<file path="config.mk">
export PLATFORM = ihp-sg13g2
export DESIGN_NAME = fetch_addr_sequencer
export DESIGN_NICKNAME = d
export VERILOG_FILES = /design/src/rtl/fetch_addr_sequencer_pkg.sv /design/src/rtl/fetch_addr_sequencer_pc_counter.sv /design/src/rtl/fetch_addr_sequencer.sv
export SDC_FILE = /design/constraint.sdc
export NUM_CORES = 1
export LEC_CHECK = 0
export ABC_CLOCK_PERIOD_IN_PS = 1200
export BUFFER_PORTS_ARGS = -buffer_cell sg13g2_buf_2
export CORE_MARGIN = 25
export CORE_UTILIZATION = 45
export CTS_CLUSTER_SIZE = 7
export DETAILED_ROUTE_END_ITERATION = 7
export MAX_ROUTING_LAYER = Metal4
export PLACE_DENSITY_LB_ADDON = 0.1
export SYNTH_ARGS = -nofsm -noshare
export SYNTH_HDL_FRONTEND = slang
export SYNTH_SLANG_ARGS = --single-unit
</file>
<file path="constraint.sdc">
create_clock -name clk -period 1.2 [get_ports clk]
set_clock_uncertainty 0.15 [all_clocks]
set_input_delay 0.06 -clock clk [delete_from_list [all_inputs] [get_ports clk]]
set_output_delay 0.06 -clock clk [all_outputs]
set_load 0.02 [all_outputs]
</file>
<file path="src/rtl/fetch_addr_sequencer_pkg.sv">
// Shared CPU constants and types for the fetch/address path.
// Bus widths, FSM states and the registered bus bundle.
package fetch_addr_sequencer_pkg;

  localparam int ADDR_W        = 13;
  localparam int DATA_W        = 8;
  localparam int OPC_W         = 3;
  localparam int ROM_SPACE_MSB = 12;

  typedef enum logic [1:0] {
    IDLE     = 2'd0,
    FETCH_HI = 2'd1,
    FETCH_LO = 2'd2,
    OPER     = 2'd3
  } fas_state_e;

  typedef struct packed {
    logic [ADDR_W-1:0] addr;
    logic              rd;
    logic              wr;
  } bus_t;

endpackage

</file>
<file path="src/rtl/fetch_addr_sequencer_pc_counter.sv">
// 12-bit wrapping program counter, kept inside ROM space.
// Load beats inc2, which beats inc1.
module pc_counter
  import fetch_addr_sequencer_pkg::*;
#(
  parameter logic [ADDR_W-1:0] PC_RESET = '0
) (
  input  logic                     clk,
  input  logic                     rst_n,
  input  logic                     load,
  input  logic [ROM_SPACE_MSB-1:0] load_val,
  input  logic                     inc1,
  input  logic                     inc2,
  output logic [ADDR_W-1:0]        pc_nxt,
  output logic [ADDR_W-1:0]        pc
);

  localparam int CW = ROM_SPACE_MSB;

  logic [CW-1:0] cnt_q;
  logic [CW-1:0] cnt_d;

  // Next count with natural 12-bit wrap.
  always_comb begin
    cnt_d = cnt_q;
    if (load) begin
      cnt_d = load_val;
    end else if (inc2) begin
      cnt_d = cnt_q + CW'(2);
    end else if (inc1) begin
      cnt_d = cnt_q + CW'(1);
    end
  end

  // Count register.
  always_ff @(posedge clk or negedge rst_n) begin
    if (!rst_n) begin
      cnt_q <= PC_RESET[CW-1:0];
    end else begin
      cnt_q <= cnt_d;
    end
  end

  assign pc     = {1'b0, cnt_q};
  assign pc_nxt = {1'b0, cnt_d};

endmodule

</file>
<file path="src/rtl/fetch_addr_sequencer.sv">
// Fetch/operand address sequencer: PC, two-byte fetch,
// operand access strobes and controller handshakes.
module fetch_addr_sequencer
  import fetch_addr_sequencer_pkg::*;
#(
  parameter logic [ADDR_W-1:0] PC_RESET = 13'h0000
) (
  input  logic              clk,
  input  logic              rst_n,
  input  logic              fetch_req,
  input  logic              oper_req,
  input  logic              oper_wr,
  input  logic              jump,
  input  logic              skip,
  input  logic [DATA_W-1:0] data_in,
  input  logic              mem_valid,
  output logic [ADDR_W-1:0] addr,
  output logic              rd,
  output logic              wr,
  output logic              busy,
  output logic              ir_valid,
  output logic              done,
  output logic [OPC_W-1:0]  opcode,
  output logic [ADDR_W-1:0] ir_addr,
  output logic [ADDR_W-1:0] pc
);

  localparam int HI_W = ADDR_W - DATA_W;

  fas_state_e state_q;
  fas_state_e state_d;
  bus_t       bus_q;
  bus_t       bus_d;

  logic [OPC_W-1:0]  opcode_q;
  logic [ADDR_W-1:0] ir_addr_q;
  logic [ADDR_W-1:0] pc_nxt;
  logic              oper_wr_q;
  logic              opw_d;
  logic              ir_valid_q;
  logic              done_q;

  logic pc_load;
  logic pc_inc1;
  logic pc_inc2;
  logic hi_we;
  logic lo_we;
  logic opw_we;
  logic is_fetch;
  logic is_oper;

  pc_counter #(
    .PC_RESET (PC_RESET)
  ) u_pc (
    .clk      (clk),
    .rst_n    (rst_n),
    .load     (pc_load),
    .load_val (ir_addr_q[ROM_SPACE_MSB-1:0]),
    .inc1     (pc_inc1),
    .inc2     (pc_inc2),
    .pc_nxt   (pc_nxt),
    .pc       (pc)
  );

  // Next state, PC control and IR write enables.
  always_comb begin
    state_d = state_q;
    pc_load = 1'b0;
    pc_inc1 = 1'b0;
    pc_inc2 = 1'b0;
    hi_we   = 1'b0;
    lo_we   = 1'b0;
    opw_we  = 1'b0;
    unique case (state_q)
      IDLE: begin
        pc_load = jump;
        pc_inc2 = skip & ~jump;
        if (oper_req) begin
          state_d = OPER;
          opw_we  = 1'b1;
        end else if (fetch_req) begin
          state_d = FETCH_HI;
        end
      end
      FETCH_HI: begin
        if (mem_valid) begin
          hi_we   = 1'b1;
          pc_inc1 = 1'b1;
          state_d = FETCH_LO;
        end
      end
      FETCH_LO: begin
        if (mem_valid) begin
          lo_we   = 1'b1;
          pc_inc1 = 1'b1;
          state_d = IDLE;
        end
      end
      OPER: begin
        if (mem_valid) begin
          state_d = IDLE;
        end
      end
      default: state_d = IDLE;
    endcase
  end

  // Bus value for the cycle after this edge.
  always_comb begin
    is_fetch = (state_d == FETCH_HI) || (state_d == FETCH_LO);
    is_oper  = (state_d == OPER);
    opw_d    = opw_we ? oper_wr : oper_wr_q;
    bus_d    = '{addr: pc_nxt, rd: 1'b0, wr: 1'b0};
    unique case (1'b1)
      is_fetch: bus_d.rd = 1'b1;
      is_oper: begin
        bus_d.addr = ir_addr_q;
        bus_d.rd   = ~opw_d;
        bus_d.wr   = opw_d;
      end
      default: ;
    endcase
  end

  // FSM state, bus and handshake pulses.
  always_ff @(posedge clk or negedge rst_n) begin
    if (!rst_n) begin
      state_q    <= IDLE;
      bus_q      <= '{addr: PC_RESET, rd: 1'b0, wr: 1'b0};
      ir_valid_q <= 1'b0;
      done_q     <= 1'b0;
      oper_wr_q  <= 1'b0;
    end else begin
      state_q    <= state_d;
      bus_q      <= bus_d;
      ir_valid_q <= lo_we;
      done_q     <= (state_q == OPER) & mem_valid;
      if (opw_we) begin
        oper_wr_q <= oper_wr;
      end
    end
  end

  // Instruction register, written a byte at a time.
  always_ff @(posedge clk or negedge rst_n) begin
    if (!rst_n) begin
      opcode_q  <= '0;
      ir_addr_q <= '0;
    end else begin
      if (hi_we) begin
        opcode_q <= data_in[DATA_W-1 -: OPC_W];
        ir_addr_q[ADDR_W-1:DATA_W] <= data_in[HI_W-1:0];
      end
      if (lo_we) begin
        ir_addr_q[DATA_W-1:0] <= data_in;
      end
    end
  end

  assign addr     = bus_q.addr;
  assign rd       = bus_q.rd;
  assign wr       = bus_q.wr;
  assign busy     = (state_q != IDLE);
  assign ir_valid = ir_valid_q;
  assign done     = done_q;
  assign opcode   = opcode_q;
  assign ir_addr  = ir_addr_q;

endmodule

</file>
# [Word-level counts from Yosys, hierarchy flattened]
# Cells that the tools add are included.
[classes] addsub=2 eq_ne=6 muxes=20 bitwise=4 reduce_logical=5
[op_table] operator="12-bit 2-to-1 mux" n=3
[op_table] operator="13-bit 2-to-1 mux" n=1
[op_table] operator="12-bit by 1-bit adder with 12-bit output (second input constant)" n=1
[op_table] operator="12-bit by 2-bit adder with 12-bit output (second input constant)" n=1
[op_table] operator="1-bit 2-to-1 mux" n=10
[op_table] operator="2-bit equality test (second input constant)" n=4
[op_table] operator="2-bit 2-to-1 mux" n=4
[op_table] operator="2-bit one-hot mux with 3 select lines" n=1
[op_table] operator="2-bit by 1-bit equality test with 1-bit output (second input constant)" n=2
[op_table] operator="2-bit OR reduction" n=2
[op_table] operator="1-bit bitwise AND" n=2
[op_table] operator="2-bit logical NOT" n=1
[op_table] operator="1-bit NOT" n=2
[op_table] operator="1-bit one-hot mux with 2 select lines" n=1
[op_table] operator="2-bit nonzero test" n=1
[op_table] operator="1-bit logical OR" n=1
[word_totals] ff_bits=48 inputBits=16 elab_cells=48

# [Depth between registers and ports, before layout]
# Gate-level depths: netlist of the first run.
[depth] word_depth=7 ltp_mapped=7 ltp_nobuf=5

# [Modules after synthesis]
# Synthesis of the first run repeated with hierarchy kept, for this count alone.
[hier_totals] cells_unflattened=247 area_unflattened_um2=4526.9
[by_module_without_submodules] module="fetch_addr_sequencer" n_inst=1 cells_per_inst=172 area_per_inst_um2=3314.9
[by_module_without_submodules] module="pc_counter" n_inst=1 cells_per_inst=75 area_per_inst_um2=1212.0

# [Worst setup path before layout of the first run]
# No wires, ideal clock.
[synth_timing] kind="reg-to-reg" start="reg u_pc.cnt_q[3]" end="reg u_pc.cnt_q[11]" setup_time_ns=0.128 t_arrival_ns=0.987 t_required_ns=0.922 slack_ns=-0.065 stages_incl_launch_ff=6 n_path_buf=0 period_less_slack_ns=1.265 cell_sequence="dfrbpq_1 > and4_1 > nand3_1 > nor4_1 > xnor2_1 > a21oi_1"
[synth_between] elab_chain_cells=4
[synth_rtl] item="start, declared" line_no="fetch_addr_sequencer_pc_counter.sv:20" rtl="logic [CW-1:0] cnt_q;"
[synth_rtl] item="start signal, assigned" line_no="fetch_addr_sequencer_pc_counter.sv:38" rtl="cnt_q <= PC_RESET[CW-1:0];"
[synth_rtl] item="start signal, assigned" line_no="fetch_addr_sequencer_pc_counter.sv:40" rtl="cnt_q <= cnt_d;"
[synth_rtl] item="12-bit by 1-bit adder with 12-bit output" line_no="fetch_addr_sequencer_pc_counter.sv:31" rtl="cnt_d = cnt_q + CW'(1);"
[synth_rtl] item="12-bit 2-to-1 mux" line_no="fetch_addr_sequencer_pc_counter.sv:30" rtl="end else if (inc1) begin"
[synth_rtl] item="12-bit 2-to-1 mux *" line_no="fetch_addr_sequencer_pc_counter.sv:28" rtl="end else if (inc2) begin"
[synth_rtl] item="12-bit 2-to-1 mux *" line_no="fetch_addr_sequencer_pc_counter.sv:26" rtl="if (load) begin"
[synth_rtl] item="net pc_nxt[11]" line_no="fetch_addr_sequencer.sv:37" rtl="logic [ADDR_W-1:0] pc_nxt;"
# The timed path passes the listed nets; every way through them passes the cells marked *.
# A chain may end at the register's enable or synchronous reset.

# [Final worst setup path of the first run]
[layout_timing] start="reg state_q[0]" end="reg u_pc.cnt_q[6]"
[layout_between] elab_chain_cells=6
[layout_rtl] item="start, declared" line_no="fetch_addr_sequencer.sv:30" rtl="fas_state_e state_q;"
[layout_rtl] item="start signal, assigned" line_no="fetch_addr_sequencer.sv:134" rtl="state_q <= state_d;"
[layout_rtl] item="2-bit equality test / 2-bit by 1-bit equality test with 1-bit output (equally long branches)" line_no="fetch_addr_sequencer.sv:74" rtl="unique case (state_q)"
[layout_rtl] item="2-bit OR reduction (no line)"
[layout_rtl] item="1-bit 2-to-1 mux"
[layout_rtl] item="12-bit 2-to-1 mux" line_no="fetch_addr_sequencer_pc_counter.sv:30"
[layout_rtl] item="12-bit 2-to-1 mux" line_no="fetch_addr_sequencer_pc_counter.sv:28"
[layout_rtl] item="12-bit 2-to-1 mux *" line_no="fetch_addr_sequencer_pc_counter.sv:26"
[layout_rtl] item="net pc_nxt[6]" line_no="fetch_addr_sequencer.sv:37"
# Marks and branches as above.

==> results.txt, run 1 <==
----------------------------------------------------
[Run status]
  Outcome ... complete, but fails checks
  Failing checks ... negative setup slack

[Power and ir drop]
  Share of total power in combinational logic ... 38.8%
  Switching share of total power ... 30.0%
  Sw Pwr ... 2.10 mW
  Worst VDD drop ... 9.17 mV
  Sequential fraction of design power ... 51.4%
  Leakage Power ... 232 nW
  Pwr Total ... 7.00 mW
  Clock power share ... 9.8%
  Cell-internal power ... 4.90 mW
  Pwr Density ... 1340 nW/µm²

[Clock network]
  Clock slew seen by the registers of the worst setup and hold paths ... 0.05 ns
  Clock buffers created by TritonCTS ... 9
  CTS tree ... done
  Clock sink count ... 48
  Maximum level of the CTS H-tree ... 3
  Insertion delay of the later-clocked pin in the worst-skew pair ... 0.24 ns
  Clock tree root driver cell ... buf_4
  Buffer depth of the longest clock path ... 2

[Global route]
  Initial antenna violation count ... 0
  Pin count of the biggest net entering global routing ... 9
  Vias in the first global route ... 1764
  Total routing usage reported by global routing ... 7.48%
  Metal2 track demand over resource ... 13.5%
  Metal4 routing resource usage after global routing ... 0%
  Most utilized layer in the global route result ... Metal2
  Routing usage on Metal3 ... 8.59%
  Overflow left after global routing ... 0
  Wire length of the first global-routing pass ... 11.7 mm

[Final layout]
  Final Instance Area ... 5210 µm²
  Number of diodes ... 0
  Post-Route Utilization ... 62.0%
  Filler cells ... 454
  Final Net Count ... 328
  Share of post-route cells with drive strength above 1 ... 32.3%
  Signed area change from the synthesized netlist to the final layout ... 33.5%

[Worst setup path]
  Nature of the critical path endpoint ... register
  Required time of the worst setup path ... 1.16 ns
  Arrival time of data at the critical path endpoint ... 1.20 ns
  Setup crit start kind ... register
  Depth of the worst register-to-register path ... 7
  CP Max Fanout ... 8
  Crit path cell chain ... buf_1 -> nor2_2 -> a22oi_1 -> buf_8 -> nor4_2 -> xnor2_1 -> a21oi_1
  Buffers & Inverters on Critical Path ... 2
  Worst Path Class, Setup ... reg2reg
  CP top delay family ... simple AND/OR/NAND/NOR gates
  Critical path depth ... 7
  Slowest stage delay, CP ... 0.20 ns
  Slack of the worst reg-to-reg path ... -0.04 ns
  Worst-path cell with the longest stage delay ... dfrbpq_2
  Terminus of the critical flop-to-flop path ... u_pc.cnt_q[6]
  Launch point of the worst reg-to-reg path ... state_q[0]

[Floorplanning]
  Tap Cells ... 0
  Die Area ... 20500 µm²
  Total core area ... 8400 µm²
  Starting utilization of the core area ... 46.4%
  Number of rows in the core area ... 24
  Die width ... 143 µm
  Y dimension of the die ... 143 µm
  Io pins ... 63

[STA]
  Pins over their fanout limit ... 0
  Final worst path period share ... 103%
  Time the worst path needs with I/O delays and setup ... 1.24 ns
  Post-route worst setup slack ... -0.0352 ns
  Achievable frequency ... 0.810 GHz
  Remaining max-slew budget at the tightest pin ... 91.3%
  Slew @ Worst Pin ... 0.217 ns
  Number of pins exceeding their max-slew limit in the final report ... 0
  Unrepaired setup endpoints after global routing ... yes
  Final-report setup violation count ... 10
  Number of hold violations in the final report ... 0
  Post-route setup TNS ... -0.105 ns

[Route]
  Drt pass-1 iters ... 4
  Routed via count ... 1677
  Number of nets with antenna violations after detailed routing ... 0
  WL/cell ... 24.6 µm
  Sum of routed wire length over all layers ... 7.79 mm
  Vias per inst ... 5.31
  Iteration-0 DRC count of the detailed router ... 85
  Drc violations ... 0

[Synth]
  Post-synthesis sequential area ratio ... 60.3%
  Yosys warns ... 1
  Instance count of the mapped netlist ... 196
  Synthesis-stage register bit count ... 48
  Count of distinct cell types in the synthesized netlist ... 27
  Area of the mapped netlist ... 3900 µm²
  Total nets after synthesis ... 212
  Mean area per synthesized cell ... 19.9 µm²

[Min path]
  Number of instances on the worst hold path ... 6
  Worst min-delay path endpoint ... u_pc.cnt_q[0]
  Class of the tightest hold or removal check ... in2reg
  Beginning of the worst hold path ... jump

[Run]
  Max_cap viols ... 0

[Placement]
  DP Wirelength ... 6.11 mm
  # port buffers ... 61
  Total cell area at the placement stage ... 4750 µm²
  GPL Wtd Cong ... 0.608

----------------------------------------------------
worst register-to-register path: stages (launching register included):
cell and delay [ns]:
dfrbpq_2 0.20, buf_1 0.07, nor2_2 0.07, a22oi_1 0.12, buf_8 0.12, nor4_2 0.15, xnor2_1 0.13, a21oi_1 0.09
cell families after synthesis:
family                 Yosys count  share of synthesized area (%)
buffers and inverters           22                           4.18
multiplexers                    19                           8.83
AND/OR/NAND/NOR                 56                           12.7
XOR/XNOR                        13                           4.84
other                            1                          0.186
flip-flops                      48                           60.3
AO/OA/AOI/OAI                   37                           8.97
how the worst max path moves through the flow:
| stage | startpoint | end | slack, ns |
|---|---|---|---|
| after floorplan | state_q[1] | u_pc.cnt_q[10] | -0.01 |
| after global placement | state_q[1] | ir_addr[5] | 0.002 |
| after detailed placement | state_q[0] | u_pc.cnt_q[6] | -0.009 |
| after CTS | state_q[0] | u_pc.cnt_q[6] | -0.006 |
| after global routing | state_q[0] | u_pc.cnt_q[10] | -0.11 |
| final | state_q[0] | u_pc.cnt_q[6] | -0.04 |
routing by layer:
metal	vias to the layer above	wire length, µm
Metal1	933	-
Metal2	729	4330
Metal3	15	3410
Metal4	0	47
Metal5	-	0
synthesized netlist by cell type:
cell	n	area (µm²)
a21o_1	2	25.4
a21oi_1	12	109
a22oi_1	4	43.4
and2_1	1	9.07
and3_1	1	12.7
and4_1	1	14.5
buf_1	9	65.3
buf_4	1	14.5
buf_8	1	23.6
dfrbpq_1	48	2350
inv_1	11	59.9
mux2_1	19	345
nand2_1	21	152
nand2_2	1	10.9
nand2b_1	3	27.2
nand3_1	2	18.1
nand3b_1	3	38.1
nor2_1	13	94.3
nor2_2	1	10.9
nor2b_1	2	18.1
nor3_1	4	36.3
nor4_1	1	10.9
nor4_2	2	43.5
o21ai_1	19	172
tielo	1	7.26
xnor2_1	12	174
xor2_1	1	14.5
layout make-up:
cell class / count / area, µm² / share of cell area, %
Sequential cell: 48 / 2360 / 45.4
Clock buffer: 15 / 174 / 3.34
Inverter: 11 / 59.9 / 1.15
Tie cell: 1 / 7.26 / 0.139
Multi-Input combinational cell: 125 / 1410 / 27.1
Timing Repair Buffer: 116 / 1190 / 22.9
power groups by stage:
stage	Combinational [mW]	Clock [mW]	Sequential [mW]
4_1_cts	2.71	0.702	3.61
2_1_floorplan	1.09	0	4.00
3_3_place_gp	2.64	0	3.63
3_5_place_dp	2.65	0	3.63
6_report	2.72	0.684	3.59
5_1_grt	2.99	0.760	3.68
layout by cell type (no fill, tap or decap), types with 6 or more instances in the layout:
| cell type | instances |
|---|---|
| dfrbpq_1 | 42 |
| xnor2_1 | 12 |
| dfrbpq_2 | 6 |
| buf_1 | 31 |
| dlygate4sd3_1 | 14 |
| nor2_1 | 11 |
| buf_4 | 11 |
| inv_1 | 11 |
| o21ai_1 | 19 |
| mux2_1 | 19 |
| nand2_1 | 20 |
| a21oi_1 | 12 |
| buf_2 | 70 |
state kept, by name (all words and copies together) (netlist names):
name / count
done: 1
oper_wr_q: 1
wr: 1
opcode: 3
ir_addr: 13
u_pc.cnt_q: 12
rd: 1
state_q: 2
ir_valid: 1
addr: 13
through the flow:
stage	hold slack (ns)	std cells	worst slack (ns)
2_1_floorplan	0.00701	196	-0.0140
3_3_place_gp	0.109	285	0.00163
3_5_place_dp	0.108	285	-0.00869
4_1_cts	0.0412	314	-0.00551
5_1_grt	0.0573	316	-0.111
6_report	0.0546	316	-0.0352
timing repair:
| item | 4_1_cts | 5_1_grt |
|---|---|---|
| pin swaps | 5 | 22 |
| setup buffers | 0 | 4 |
| hold buffers | 14 | 0 |
| setup endpoints to repair | 18 | 41 |
| hold endpoints to repair | 26 | 0 |
| gates resized for setup | 2 | 9 |
No activity file was read; power rests on OpenSTA's default activity.
==> inputs of run 2 (changes only) <==
Settings changed: PLACE_DENSITY_LB_ADDON 0.1 to 0.25, SKIP_CTS_REPAIR_TIMING set to 1.
==> run 2 against run 1 <==
  * The flow still finishes with violations (negative setup slack)
  * Routed wire length increased by 6.0%
  * Non-clock buffer count decreased by 1
  * Sequential share of layout area increased by 0.35 points
  * Core utilization decreased by 0.48 points
  * Flip-flop and latch count unchanged
  * Cell count unchanged
  * Power decreased by 0.30%
  * Via count decreased by 0.42%
  * Hold slack got worse by 0.048 ns
  * Die area unchanged
  * Combinational power decreased by 1%
  * Critical path depth decreased by 1
==> results.txt, run 2 (synthesized netlist as in run 1, its figures left out) <==
----------------------------------------------------
[Run status]
  Outcome ... complete, but fails checks
  Failing checks ... negative setup slack

[STA]
  Post-route setup TNS ... -0.161 ns
  Final-report setup violation count ... 10
  Achievable frequency ... 0.805 GHz
  Remaining max-slew budget at the tightest pin ... 90.8%
  Number of hold violations in the final report ... 0
  Pins over their fanout limit ... 0
  Slew @ Worst Pin ... 0.230 ns
  Time the worst path needs with I/O delays and setup ... 1.24 ns
  Post-route worst setup slack ... -0.0425 ns
  Unrepaired setup endpoints after global routing ... yes
  Number of pins exceeding their max-slew limit in the final report ... 0
  Final worst path period share ... 104%

[Route]
  Routed via count ... 1670
  Drt pass-1 iters ... 4
  Top Layer Used ... Metal4
  WL/cell ... 26.1 µm
  Metal3 WL ... 3.49 mm
  Routed Metal2 length ... 4.73 mm
  Iteration-0 DRC count of the detailed router ... 75
  Vias per inst ... 5.28
  Drc violations ... 0
  WL Metal4 ... 38 µm
  Number of nets with antenna violations after detailed routing ... 0
  Sum of routed wire length over all layers ... 8.26 mm

[Placement]
  # port buffers ... 61
  Worst Setup Slack post-DPL ... -0.0439 ns
  Dpl cells ... 287
  DP Wirelength ... 6.30 mm
  GPL Wtd Cong ... 0.600

[Final layout]
  Number of diodes ... 0
  Final Net Count ... 327
  Number of non-filler instances in the completed layout ... 316
  Commonest non-fill, non-tap cell in the layout ... buf_2
  Filler cells ... 435
  Post-Route Utilization ... 61.5%
  Share of post-route cells with drive strength above 1 ... 31.0%
  Signed area change from the synthesized netlist to the final layout ... 32.5%
  Top library cells by usage in the layout, fill and taps aside ... 69 x buf_2, 42 x dfrbpq_1, 34 x buf_1, 21 x nand2_1

[Worst setup path]
  CP top delay family ... XOR/XNOR gates
  Nature of the critical path endpoint ... register
  Arrival time of data at the critical path endpoint ... 1.21 ns
  Crit path cell chain ... xor2_1 -> a22oi_1 -> buf_2 -> nor4_2 -> xnor2_1 -> a21oi_1
  Buffers & Inverters on Critical Path ... 1
  Required time of the worst setup path ... 1.17 ns
  Worst-path cell with the longest stage delay ... dfrbpq_2
  CP Max Fanout ... 4
  Slowest stage delay, CP ... 0.20 ns
  Setup crit start kind ... register
  Worst Path Class, Setup ... reg2reg

[Power and ir drop]
  Worst VDD drop ... 6.51 mV
  Leakage Power ... 237 nW
  Pwr Total ... 6.97 mW
  Pwr Density ... 1350 nW/µm²

[Clock network]
  Clock sink count ... 48
  Maximum level of the CTS H-tree ... 3
  CTS tree ... done
  Clock tree root driver cell ... buf_4
  Insertion delay of the later-clocked pin in the worst-skew pair ... 0.23 ns
  Buffer depth of the longest clock path ... 2
  Clock buffers created by TritonCTS ... 9
  Clock slew seen by the registers of the worst setup and hold paths ... 0.05 ns

[Global route]
  Vias in the first global route ... 1705
  Total routing usage reported by global routing ... 7.55%
  Wire length of the first global-routing pass ... 11.9 mm
  Initial antenna violation count ... 0
  Pin count of the biggest net entering global routing ... 9
  Overflow left after global routing ... 0

[Floorplanning]
  Die Area ... 20500 µm²
  Die width ... 143 µm
  Io pins ... 63
  Tap Cells ... 0
  Total core area ... 8400 µm²
  Y dimension of the die ... 143 µm
  Number of rows in the core area ... 24
  Starting utilization of the core area ... 46.4%

[Run]
  Max_cap viols ... 0

[Min path]
  Class of the tightest hold or removal check ... in2reg

----------------------------------------------------
==> run 2: tightest hold or removal path: stages <==
cell and delay, ns:
buf_2 0.06, buf_1 0.13, and3_1 0.11
==> run 2: where the power goes <==
group	internal [mW]	total, mW	switching (mW)
Sequential	3.28	3.59	0.317
Clock	0.341	0.703	0.362
Combinational	1.24	2.68	1.44
Total	4.86	6.97	2.12
==> run 2: per-stage QoR <==
stage / hold WS (ns) / area [µm²]
global route: 0.00435 / 5170
detailed placement: 0.110 / 4760
CTS: -0.136 / 4940
finish: 0.00661 / 5170
global placement: 0.107 / 4760
floorplan: 0.00701 / 3920
==> run 2: routing by layer <==
metal / vias up / GRT usage, %
Metal1: 928 / -
Metal2: 730 / 13.8
Metal3: 12 / 8.52
Metal4: 0 / 0
Metal5: - / -
==> run 2: path summary, 6_finish.rpt <==
check,from,end,slack (ns),cells after the start
min in group asynchronous,rst_n,ir_addr[6],0.28,2
hold / removal,mem_valid,done,0.007,3
max in group asynchronous,rst_n,u_pc.cnt_q[11],0.28,4
setup reg to reg,state_q[0],u_pc.cnt_q[10],-0.04,6
hold reg to reg,ir_addr[12],addr[12],0.13,2
setup / recovery,state_q[0],u_pc.cnt_q[10],-0.04,6
==> run 2: layout make-up <==
cell class	count	area (µm²)	share of cell area, %
repair buffers	115	1160	22.4
multi-input cells	125	1400	27.1
flip-flops and latches	48	2360	45.7
tie cells	1	7.26	0.140
clock buffers	16	181	3.51
inverters	11	59.9	1.16
